==> src/rtl/midi_route_ctrl_pkg.sv <==
// Shared constants, opcodes and FSM encoding for the MIDI routing controller.
package midi_rt_pkg;

  localparam int FRAME_W = 16;

  localparam logic [3:0] OP_NOP    = 4'h0;
  localparam logic [3:0] OP_WRITE  = 4'h1;
  localparam logic [3:0] OP_COMMIT = 4'h2;
  localparam logic [3:0] OP_MUTE   = 4'h3;
  localparam logic [3:0] OP_READ   = 4'h4;
  localparam logic [3:0] OP_CLEAR  = 4'h5;

  localparam logic [3:0] STATUS_MAGIC = 4'hA;

  typedef enum logic [1:0] {
    IDLE,
    SHIFT,
    EXEC
  } state_e;

  function automatic logic [FRAME_W-1:0] status_word(input logic err);
    return {STATUS_MAGIC, 11'b0, err};
  endfunction

endpackage

==> src/rtl/midi_route_ctrl_if.sv <==
// SPI bus between the MCU (master) and the routing controller (slave).
interface midi_route_ctrl_if;
  logic spi_clk;
  logic spi_ss;
  logic spi_mosi;
  logic spi_miso;

  modport master (output spi_clk, output spi_ss, output spi_mosi, input spi_miso);
  modport slave  (input spi_clk, input spi_ss, input spi_mosi, output spi_miso);
endinterface

==> src/rtl/midi_route_ctrl_frontend.sv <==
// SPI pin synchronizers and edge detectors for the routing controller.
module midi_spi_frontend (
  input  logic clk,
  input  logic nreset,
  input  logic spi_clk_i,
  input  logic spi_ss_i,
  input  logic spi_mosi_i,
  output logic ss_fall_o,
  output logic ss_rise_o,
  output logic sck_rise_o,
  output logic sck_fall_o,
  output logic mosi_o
);

  logic [1:0] sck_sync_q;
  logic [1:0] ss_sync_q;
  logic [1:0] mosi_sync_q;
  logic       sck_prev_q;
  logic       ss_prev_q;

  // Select resets to "asserted" so a frame already in progress at reset release
  // must first be seen going high before a falling edge can start a new one.
  always_ff @(posedge clk) begin
    if (!nreset) begin
      sck_sync_q <= 2'b00;
      ss_sync_q  <= 2'b00;
      sck_prev_q <= 1'b0;
      ss_prev_q  <= 1'b0;
    end else begin
      sck_sync_q <= {sck_sync_q[0], spi_clk_i};
      ss_sync_q  <= {ss_sync_q[0], spi_ss_i};
      sck_prev_q <= sck_sync_q[1];
      ss_prev_q  <= ss_sync_q[1];
    end
  end

  always_ff @(posedge clk) begin
    mosi_sync_q <= {mosi_sync_q[0], spi_mosi_i};
  end

  assign ss_fall_o  = ss_prev_q & ~ss_sync_q[1];
  assign ss_rise_o  = ~ss_prev_q & ss_sync_q[1];
  assign sck_rise_o = ~sck_prev_q & sck_sync_q[1];
  assign sck_fall_o = sck_prev_q & ~sck_sync_q[1];
  assign mosi_o     = mosi_sync_q[1];

endmodule

==> src/rtl/midi_route_ctrl.sv <==
// SPI command controller driving the MIDI routing tables and mute mask.
// Optional feature: define MIDI_RT_READBACK_EN to enable the READ (0x4) command.
module midi_route_ctrl
  import midi_rt_pkg::*;
#(
  parameter int NUM_OUT = 4,
  parameter int SEL_W   = 4
) (
  input  logic                     clk,
  input  logic                     nreset,
  midi_route_ctrl_if.slave         spi,
  output logic [NUM_OUT*SEL_W-1:0] route_sel,
  output logic [NUM_OUT-1:0]       mute,
  output logic                     route_vld,
  output logic                     frame_err
);

  localparam int TW = NUM_OUT * SEL_W;

  function automatic logic [TW-1:0] reset_table();
    logic [TW-1:0] t;
    t = '0;
    for (int i = 0; i < NUM_OUT; i++) t[i*SEL_W +: SEL_W] = SEL_W'(i);
    return t;
  endfunction

  logic ss_fall, ss_rise, sck_rise, sck_fall, mosi;

  midi_spi_frontend u_frontend (
    .clk        (clk),
    .nreset     (nreset),
    .spi_clk_i  (spi.spi_clk),
    .spi_ss_i   (spi.spi_ss),
    .spi_mosi_i (spi.spi_mosi),
    .ss_fall_o  (ss_fall),
    .ss_rise_o  (ss_rise),
    .sck_rise_o (sck_rise),
    .sck_fall_o (sck_fall),
    .mosi_o     (mosi)
  );

  state_e               state_q, state_d;
  logic [FRAME_W-1:0]   rx_q, rx_d;
  logic [4:0]           bit_cnt_q, bit_cnt_d;
  logic [TW-1:0]        shadow_q, shadow_d;
  logic [TW-1:0]        route_q, route_d;
  logic [NUM_OUT-1:0]   mute_q, mute_d;
  logic                 vld_q, vld_d;
  logic                 err_q, err_d;
  logic [FRAME_W-1:0]   tx_sh_q, tx_sh_d;
  logic                 miso_q, miso_d;
  logic [FRAME_W-1:0]   tx_word;

  logic [3:0] op, addr;
  logic [7:0] data;
  logic       addr_ok;
  logic       unused_data;

  assign op          = rx_q[15:12];
  assign addr        = rx_q[11:8];
  assign data        = rx_q[7:0];
  assign addr_ok     = (int'(addr) < NUM_OUT);
  assign unused_data = ^data;

`ifdef MIDI_RT_READBACK_EN
  logic               rd_pend_q, rd_pend_d;
  logic [FRAME_W-1:0] rd_word_q, rd_word_d;
  logic [SEL_W-1:0]   rd_slot;

  always_comb begin
    rd_slot = '0;
    for (int i = 0; i < NUM_OUT; i++)
      if (addr == 4'(i)) rd_slot = shadow_q[i*SEL_W +: SEL_W];
  end

  assign tx_word = rd_pend_q ? rd_word_q : status_word(err_q);
`else
  assign tx_word = status_word(err_q);
`endif

  always_comb begin
    state_d   = state_q;
    rx_d      = rx_q;
    bit_cnt_d = bit_cnt_q;
    shadow_d  = shadow_q;
    route_d   = route_q;
    mute_d    = mute_q;
    vld_d     = 1'b0;
    err_d     = err_q;
    tx_sh_d   = tx_sh_q;
    miso_d    = miso_q;
`ifdef MIDI_RT_READBACK_EN
    rd_pend_d = rd_pend_q;
    rd_word_d = rd_word_q;
`endif
    case (state_q)
      IDLE: begin
        miso_d = 1'b0;
        if (ss_fall) begin
          state_d   = SHIFT;
          bit_cnt_d = '0;
          tx_sh_d   = tx_word;
          miso_d    = tx_word[FRAME_W-1];
`ifdef MIDI_RT_READBACK_EN
          rd_pend_d = 1'b0;
`endif
        end
      end
      SHIFT: begin
        if (ss_rise) begin
          miso_d = 1'b0;
          if (bit_cnt_q == 5'd16) begin
            state_d = EXEC;
          end else begin
            err_d   = 1'b1;
            state_d = IDLE;
          end
        end else begin
          if (sck_rise) begin
            rx_d      = {rx_q[FRAME_W-2:0], mosi};
            bit_cnt_d = (bit_cnt_q == 5'd17) ? 5'd17 : bit_cnt_q + 5'd1;
          end
          // Zero fill means miso idles low once all 16 bits have gone out.
          if (sck_fall) begin
            miso_d  = tx_sh_q[FRAME_W-2];
            tx_sh_d = {tx_sh_q[FRAME_W-2:0], 1'b0};
          end
        end
      end
      EXEC: begin
        state_d = IDLE;
        case (op)
          OP_NOP: ;
          OP_WRITE: begin
            if (addr_ok) begin
              for (int i = 0; i < NUM_OUT; i++)
                if (addr == 4'(i)) shadow_d[i*SEL_W +: SEL_W] = data[SEL_W-1:0];
            end else begin
              err_d = 1'b1;
            end
          end
          OP_COMMIT: begin
            route_d = shadow_q;
            vld_d   = 1'b1;
          end
          OP_MUTE:  mute_d = data[NUM_OUT-1:0];
          OP_CLEAR: err_d  = 1'b0;
`ifdef MIDI_RT_READBACK_EN
          OP_READ: begin
            if (addr_ok) begin
              rd_word_d = {OP_READ, addr, 8'(rd_slot)};
              rd_pend_d = 1'b1;
            end else begin
              err_d = 1'b1;
            end
          end
`else
          OP_READ: err_d = 1'b1;
`endif
          default: err_d = 1'b1;
        endcase
      end
      default: state_d = IDLE;
    endcase
  end

  always_ff @(posedge clk) begin
    if (!nreset) begin
      state_q   <= IDLE;
      bit_cnt_q <= '0;
      shadow_q  <= reset_table();
      route_q   <= reset_table();
      mute_q    <= '1;
      vld_q     <= 1'b0;
      err_q     <= 1'b0;
      tx_sh_q   <= '0;
      miso_q    <= 1'b0;
    end else begin
      state_q   <= state_d;
      bit_cnt_q <= bit_cnt_d;
      shadow_q  <= shadow_d;
      route_q   <= route_d;
      mute_q    <= mute_d;
      vld_q     <= vld_d;
      err_q     <= err_d;
      tx_sh_q   <= tx_sh_d;
      miso_q    <= miso_d;
    end
  end

  always_ff @(posedge clk) begin
    rx_q <= rx_d;
  end

`ifdef MIDI_RT_READBACK_EN
  always_ff @(posedge clk) begin
    if (!nreset) rd_pend_q <= 1'b0;
    else         rd_pend_q <= rd_pend_d;
  end

  always_ff @(posedge clk) begin
    rd_word_q <= rd_word_d;
  end
`endif

  assign route_sel    = route_q;
  assign mute         = mute_q;
  assign route_vld    = vld_q;
  assign frame_err    = err_q;
  assign spi.spi_miso = miso_q;

endmodule
==> src/flat_wrapper.sv <==
// flat-port wrapper written by rule: the top's interface ports become plain ports
module midi_route_ctrl_flat import midi_rt_pkg::*;
#(
  parameter int NUM_OUT = 4,
  parameter int SEL_W   = 4
)
  (clk, nreset, route_sel, mute, route_vld, frame_err, spi_spi_clk, spi_spi_ss, spi_spi_mosi, spi_spi_miso);
  midi_route_ctrl_if spi_i ();
  input  logic clk;
  input  logic nreset;
  output logic [NUM_OUT*SEL_W-1:0] route_sel;
  output logic [NUM_OUT-1:0] mute;
  output logic route_vld;
  output logic frame_err;
  input wire logic [$bits(spi_i.spi_clk)-1:0] spi_spi_clk;
  input wire logic [$bits(spi_i.spi_ss)-1:0] spi_spi_ss;
  input wire logic [$bits(spi_i.spi_mosi)-1:0] spi_spi_mosi;
  output wire logic [$bits(spi_i.spi_miso)-1:0] spi_spi_miso;
  assign spi_i.spi_clk = spi_spi_clk;
  assign spi_i.spi_ss = spi_spi_ss;
  assign spi_i.spi_mosi = spi_spi_mosi;
  assign spi_spi_miso = spi_i.spi_miso;
  midi_route_ctrl #(.NUM_OUT(NUM_OUT), .SEL_W(SEL_W)) u_core (.clk(clk), .nreset(nreset), .spi(spi_i), .route_sel(route_sel), .mute(mute), .route_vld(route_vld), .frame_err(frame_err));
endmodule
==> config.mk <==
export PLATFORM = ihp-sg13g2
export DESIGN_NAME = midi_route_ctrl_flat
export DESIGN_NICKNAME = d
export VERILOG_FILES = /design/src/rtl/midi_route_ctrl_pkg.sv /design/src/rtl/midi_route_ctrl_if.sv /design/src/rtl/midi_route_ctrl_frontend.sv /design/src/rtl/midi_route_ctrl.sv /design/src/flat_wrapper.sv
export SDC_FILE = /design/constraint.sdc
export NUM_CORES = 1
export LEC_CHECK = 0
export BUFFER_PORTS_ARGS = -buffer_cell sg13g2_buf_2
export CORE_ASPECT_RATIO = 1.4
export CORE_MARGIN = 35
export CORE_UTILIZATION = 50
export CTS_CLUSTER_SIZE = 4
export DETAILED_ROUTE_END_ITERATION = 8
export PLACE_DENSITY = 0.78
export SKIP_CTS_REPAIR_TIMING = 1
export SYNTH_ARGS = -nofsm -noshare
export SYNTH_HDL_FRONTEND = slang
export SYNTH_SLANG_ARGS = --single-unit
export TNS_END_PERCENT = 5
==> constraint.sdc <==
create_clock -name clk -period 1.1 [get_ports clk]
set_input_delay 0.055 -clock clk [delete_from_list [all_inputs] [get_ports clk]]
set_output_delay 0.055 -clock clk [all_outputs]
set_load 0.005 [all_outputs]
==> qor.txt, run 1 <==
Cells after DPL: 476
1st-iter DRT viols: 170
H-Tree Depth: 4
synthesized flop and latch total: 85
first-pass GRT wire length: 17100 µm
final hold vios: 0
share of post-route cells with drive strength above 1: 13.3%
final worst slack: 0.0248 ns
Vias: 2660
Clk Latency, worst-skew pair: 0.34 ns
largest net degree at the start of global routing: 17
outcome: finished with violations
critical path class: register to register
Routed wire per std cell: 21.5 µm
Post-Route Utilization: 64.9%
crit-path max FO: 8
HP Class: primary input to register
HPWL Detailed: 8430 µm
# port buffers: 27
Final Skew: 0.00408 ns
gr usage total: 4.25%
num rows: 35
CP startpoint kind: register
RSZ-0062 raised after global routing: true
minimum clock period: 1.08 ns
Slew Limit Fails: 0
sequential-to-total area share from yosys stat: 60.5%
CP required: 1.32 ns
Synth area leader: dfrbpq_1
cells after synthesis: 342
maxcap violations: 0
area of the multi-input gates: 2510 µm²
die height: 209 µm
fmax: 930 MHz
routability cong.: 0.477
largest cells by area after synthesis: dfrbpq_1 (60%), mux2_1 (12%), and2_1 (4.6%)
post-route insts no fill: 510
total core area: 13100 µm²
Yosys cell types: 28
die area: 35300 µm²
top cell type's share of synthesized area: 60.5%
clk sinks: 85
die width: 169 µm
Period Utilization, post-route: 97.7%
Fill cells: 640
critical path endpoint category: register
Clock Tree Buf Depth: 2
worst slew pin tran: 0.194 ns
root buffer cell: buf_4
Register Area: 4170 µm²
Initial Util: 52.6%
CTS clk-pin slew, worst paths: 0.03 ns
num ports: 28
Synth warnings: 1
Synth-to-Final Area Change: 23.4%
arrival time worst endpoint: 1.30 ns
failing checks: max-fanout violations
Num CTS Buffers: 17
Post-Syn Area per Cell: 20.1 µm²
Final #Nets: 506
total negative slack: 0 ns
total gr overflow: 0
tap cells: 0
Leak: 0.332 µW
via/cell ratio: 5.22
post-place setup slack: -0.0571 ns
Total Wirelength: 11000 µm
VDD IR max: 0.00625 V
max-fanout violation count: 1
cell area after synthesis: 6880 µm²
Remaining DRCs: 0
DR pass1 iterations: 4
Fin Hold WS: 0.182 ns
antenna violations before repair: 0
final setup violating endpoints: 0
vias in the first global route: 2683
CTS tree: done
Worst slew margin: 92.3%
Routed Antenna Nets: 0
Power Dens Cells: 731 nW/µm²
Inserted Diodes: 0
[state kept, by name, summed over array words and instances, names as in the netlist]
register,cells
u_core.u_frontend.sck_prev_q,1
u_core.rx_q,16
u_core.spi.spi_miso,1
u_core.u_frontend.ss_prev_q,1
u_core.frame_err,1
u_core.mute,4
u_core.shadow_q,16
u_core.tx_sh_q,15
u_core.bit_cnt_q,5
u_core.route_sel,16
u_core.state_q,2
u_core.route_vld,1
u_core.u_frontend.ss_sync_q,2
u_core.u_frontend.mosi_sync_q,2
u_core.u_frontend.sck_sync_q,2
[through the flow]
step                total power [µW]  cell area [µm²]
finish                          6210             8490
floorplan                       4280             7490
global placement                4310             7930
CTS                             6230             8380
global route                    6380             8490
detailed placement              4310             7930
[synth_stat cells]
cell type	instances
and2_1	35
a221oi_1	1
buf_8	1
buf_2	2
a21oi_1	9
tiehi	1
or3_1	1
a21oi_2	1
nand4_1	6
and4_1	3
dfrbpq_1	85
nand3b_1	4
nand2_1	31
buf_4	3
nor2_1	19
a21o_1	1
nor2b_1	14
nor2b_2	2
and3_1	2
inv_1	9
buf_1	11
or2_1	2
nand2b_1	13
nor3_1	5
nand3_1	5
o21ai_1	28
mux2_1	47
a22oi_1	1
[power breakdown]
group	internal, µW	switching [µW]
logic	45.9	88.3
clock network	1130	799
registers	4140	10.7
total	5310	898
[placed cells by master, fill, tap and decap left out, drive strengths merged, types with 6 or more instances in the layout]
cell type / instances
mux2: 47
o21ai: 28
buf: 86
nand2b: 13
inv: 20
dfrbpq: 85
and2: 35
nor2: 19
nor2b: 16
nand2: 31
nand4: 6
a21oi: 10
tiehi: 85
[cell families after synthesis]
group                  Yosys count  synth area share, %
AOI/OAI and AO/OA               41                 5.64
buffers and inverters           26                 3.11
DFF                             85                 60.5
muxes                           47                 12.4
other                            1                0.105
and+or+nand+nor                142                 18.3
[area by class of cell]
cell class | instances | share of cell area, %
Timing Repair Buffer | 73 | 8.23
Multi-Input combinational cell | 230 | 29.6
Inverter | 9 | 0.577
Tie cell | 85 | 7.26
Sequential cell | 85 | 49.1
Clock buffer | 17 | 4.62
Clock inverter | 11 | 0.705
[worst max-delay path: stages (launching register included)]
cell and delay, ns:
dfrbpq_2 0.20, nor2b_2 0.15, nand4_1 0.17, buf_4 0.13, buf_8 0.09, mux2_1 0.13, and2_1 0.09
[final timing paths]
kind	start	endpoint	slack (ns)	cells past startpoint
hold reg to reg	u_core.u_frontend.mosi_sync_q[0]$_DFF_P_	u_core.u_frontend.mosi_sync_q[1]$_DFF_P_	0.20	0
setup / recovery	u_core.state_q[1]$_SDFFE_PN0P_	u_core.route_sel[7]$_SDFFE_PN0P_	0.02	6
setup reg to reg	u_core.state_q[1]$_SDFFE_PN0P_	u_core.route_sel[7]$_SDFFE_PN0P_	0.02	6
hold / removal	spi_spi_mosi	u_core.u_frontend.mosi_sync_q[0]$_DFF_P_	0.18	2
[per-layer routing]
metal	wire length, µm	global-route usage, %	up-vias
Metal1	-	-	1472
Metal2	6810	12.0	1135
Metal3	3850	5.58	53
Metal4	300	0	0
Metal5	0	0	-
Note: power is estimated with default switching activity, not from simulation.
==> inputs of run 2 (changes only) <==
--- a/config.mk
+++ b/config.mk
@@ -11,7 +11,9 @@
 export CORE_UTILIZATION = 50
 export CTS_CLUSTER_SIZE = 4
 export DETAILED_ROUTE_END_ITERATION = 8
+export GPL_ROUTABILITY_DRIVEN = 0
 export PLACE_DENSITY = 0.78
+export SETUP_SLACK_MARGIN = 0.5
 export SKIP_CTS_REPAIR_TIMING = 1
 export SYNTH_ARGS = -nofsm -noshare
 export SYNTH_HDL_FRONTEND = slang
==> qor.txt, run 2 (synthesized netlist as in run 1, its figures left out) <==
RSZ-0062 raised after global routing: true (unchanged)
switching share of power: 14.4% (was 14.5%)
wire length on Metal4: 152 µm (was 300 µm)
crit-path max FO: 7 (was 8)
num rows: 35 (unchanged)
critical path endpoint category: register (unchanged)
max-fanout violation count: 1 (unchanged)
final setup violating endpoints: 1 (was 0)
CP required: 1.31 ns (was 1.32 ns)
clock power share: 30.9% (was 31.0%)
CTS tree: done (unchanged)
Slew Limit Fails: 0 (unchanged)
HPWL Detailed: 8520 µm (was 8430 µm)
total core area: 13100 µm² (unchanged)
Inserted Diodes: 0 (unchanged)
num ports: 28 (unchanged)
Routed Antenna Nets: 0 (unchanged)
root buffer cell: buf_4 (unchanged)
Vias: 2650 (was 2660)
antenna violations before repair: 0 (unchanged)
hold path cells: 3 (was 2)
CP startpoint kind: register (unchanged)
largest net degree at the start of global routing: 17 (unchanged)
Final #Nets: 513 (was 506)
vias in the first global route: 2645 (was 2683)
H-Tree Depth: 4 (unchanged)
fmax: 907 MHz (was 930 MHz)
arrival time worst endpoint: 1.31 ns (was 1.30 ns)
Total Wirelength: 11300 µm (was 11000 µm)
Worst R2R Setup Slack: -0.003 ns (was 0.02 ns)
total negative slack: -0.00307 ns (was 0 ns)
post-route insts no fill: 517 (was 510)
die height: 209 µm (unchanged)
first-pass GRT wire length: 17100 µm (about the same)
die area: 35300 µm² (unchanged)
final worst slack: -0.00307 ns (was 0.0248 ns)
Leak: 0.323 µW (was 0.332 µW)
Remaining DRCs: 0 (unchanged)
Worst slew margin: 92.2% (was 92.3%)
outcome: finished with violations (unchanged)
HP Class: primary input to register (unchanged)
maxcap violations: 0 (unchanged)
Fill cells: 568 (was 640)
final hold vios: 0 (unchanged)
1st-iter DRT viols: 133 (was 170)
Cells after DPL: 480 (was 476)
Int Power: 5320 µW (was 5310 µW)
VDD IR max: 0.00747 V (was 0.00625 V)
DR pass1 iterations: 4 (unchanged)
worst slew pin tran: 0.196 ns (was 0.194 ns)
failing checks: max-fanout violations, negative setup slack (was max-fanout violations)
# port buffers: 27 (unchanged)
Power Dens Cells: 684 nW/µm² (was 731 nW/µm²)
die width: 169 µm (unchanged)
Clock Tree Buf Depth: 2 (unchanged)
minimum clock period: 1.10 ns (was 1.08 ns)
Metal2 WL: 6830 µm (was 6810 µm)
Routed wire per std cell: 21.8 µm (was 21.5 µm)
Metal3 wire length: 4270 µm (was 3850 µm)
commonest non-fill, non-tap cell in the layout: tiehi (unchanged)
combinational power share: 2.3% (was 2.2%)
Period Utilization, post-route: 100% (was 97.7%)
critical path class: register to register (unchanged)
sw power: 891 µW (was 898 µW)
gr usage total: 4.30% (was 4.25%)
via/cell ratio: 5.13 (was 5.22)
tap cells: 0 (unchanged)
clk sinks: 85 (unchanged)
Synth-to-Final Area Change: 31.9% (was 23.4%)
commonest cells after routing, fill and taps aside: tiehi (85), dfrbpq_1 (61), mux2_1 (47), buf_8 (45), and2_1 (35) (was tiehi (85), dfrbpq_1 (84), mux2_1 (47), buf_2 (38), and2_1 (35))
Num CTS Buffers: 17 (unchanged)
Clk Latency, worst-skew pair: 0.34 ns (about the same)
CTS clk-pin slew, worst paths: 0.03 ns (about the same)
total gr overflow: 0 (unchanged)
Initial Util: 52.6% (unchanged)
Final Skew: 0.00552 ns (was 0.00408 ns)
Reg2Reg Depth: 8 (was 6)
share of post-route cells with drive strength above 1: 22.8% (was 13.3%)
sequential share of power: 66.9% (was 66.8%)
## run 2: changes by cell type in the layout (fill, tap and decap cells not counted), moves of 2 or more
cell      delta
nor2b_1     -10
nor2b_2     +10
buf_8       +26
dfrbpq_1    -23
buf_2       -18
nor2_1       -2
nor3_1       -2
dfrbpq_2    +23
nor3_2       +2
buf_1        -2
nor2_2       +2
## run 2: area by class of cell
cell class	instances	area, µm²	area share [%]
Inverter	9	49.0	0.539
Sequential cell	85	4210	46.3
Clock buffer	17	392	4.31
Timing Repair Buffer	80	1180	13.0
Multi-Input combinational cell	230	2580	28.4
Clock inverter	11	59.9	0.659
Tie cell	85	617	6.79
## run 2: layer usage
metal   up-vias  track usage [%]  part of all wire (%)
Metal5        -                0                     0
Metal4        0                0                   1.4
Metal3       33             6.10                    38
Metal2     1136             11.6                    61
Metal1     1481                -                     -
## run 2: critical path, cell delays in order (launching register included)
cell      delay, ns
dfrbpq_2       0.19
nor2b_2        0.12
buf_2          0.09
nand4_1        0.12
buf_4          0.14
buf_8          0.09
buf_8          0.07
nor2b_2        0.08
o21ai_1        0.08
## run 2: power groups by stage
stage,combinational (µW),sequential [µW],clock (µW)
after floorplan,88.8,4190,0
after global placement,120,4190,0
after detailed placement,122,4190,0
after CTS,122,4150,1960
after global routing,158,4150,2080
final,141,4150,1920
## run 2: per-stage QoR
stage	power (µW)	area, µm²	hold slack [ns]	setup WS (ns)	utilization (%)
floorplan	4280	7520	0.0872	0.0874	-
global placement	4310	7960	0.147	0.0185	60.8
detailed placement	4310	7960	0.148	0.00219	60.8
CTS	6230	8410	-0.211	-0.0209	64.3
global route	6390	9080	0.00993	-0.0320	69.4
finish	6210	9080	0.0203	-0.00307	69.4
## run 2: path summary, 6_finish.rpt
| kind | from | endpoint |
|---|---|---|
| setup / recovery | u_core.state_q[1]$_SDFFE_PN0P_ | u_core.route_sel[12]$_SDFFE_PN1P_ |
| setup reg to reg | u_core.state_q[1]$_SDFFE_PN0P_ | u_core.route_sel[12]$_SDFFE_PN1P_ |
| hold / removal | nreset | u_core.route_vld$_SDFF_PN0_ |
| hold reg to reg | u_core.u_frontend.mosi_sync_q[0]$_DFF_P_ | u_core.u_frontend.mosi_sync_q[1]$_DFF_P_ |
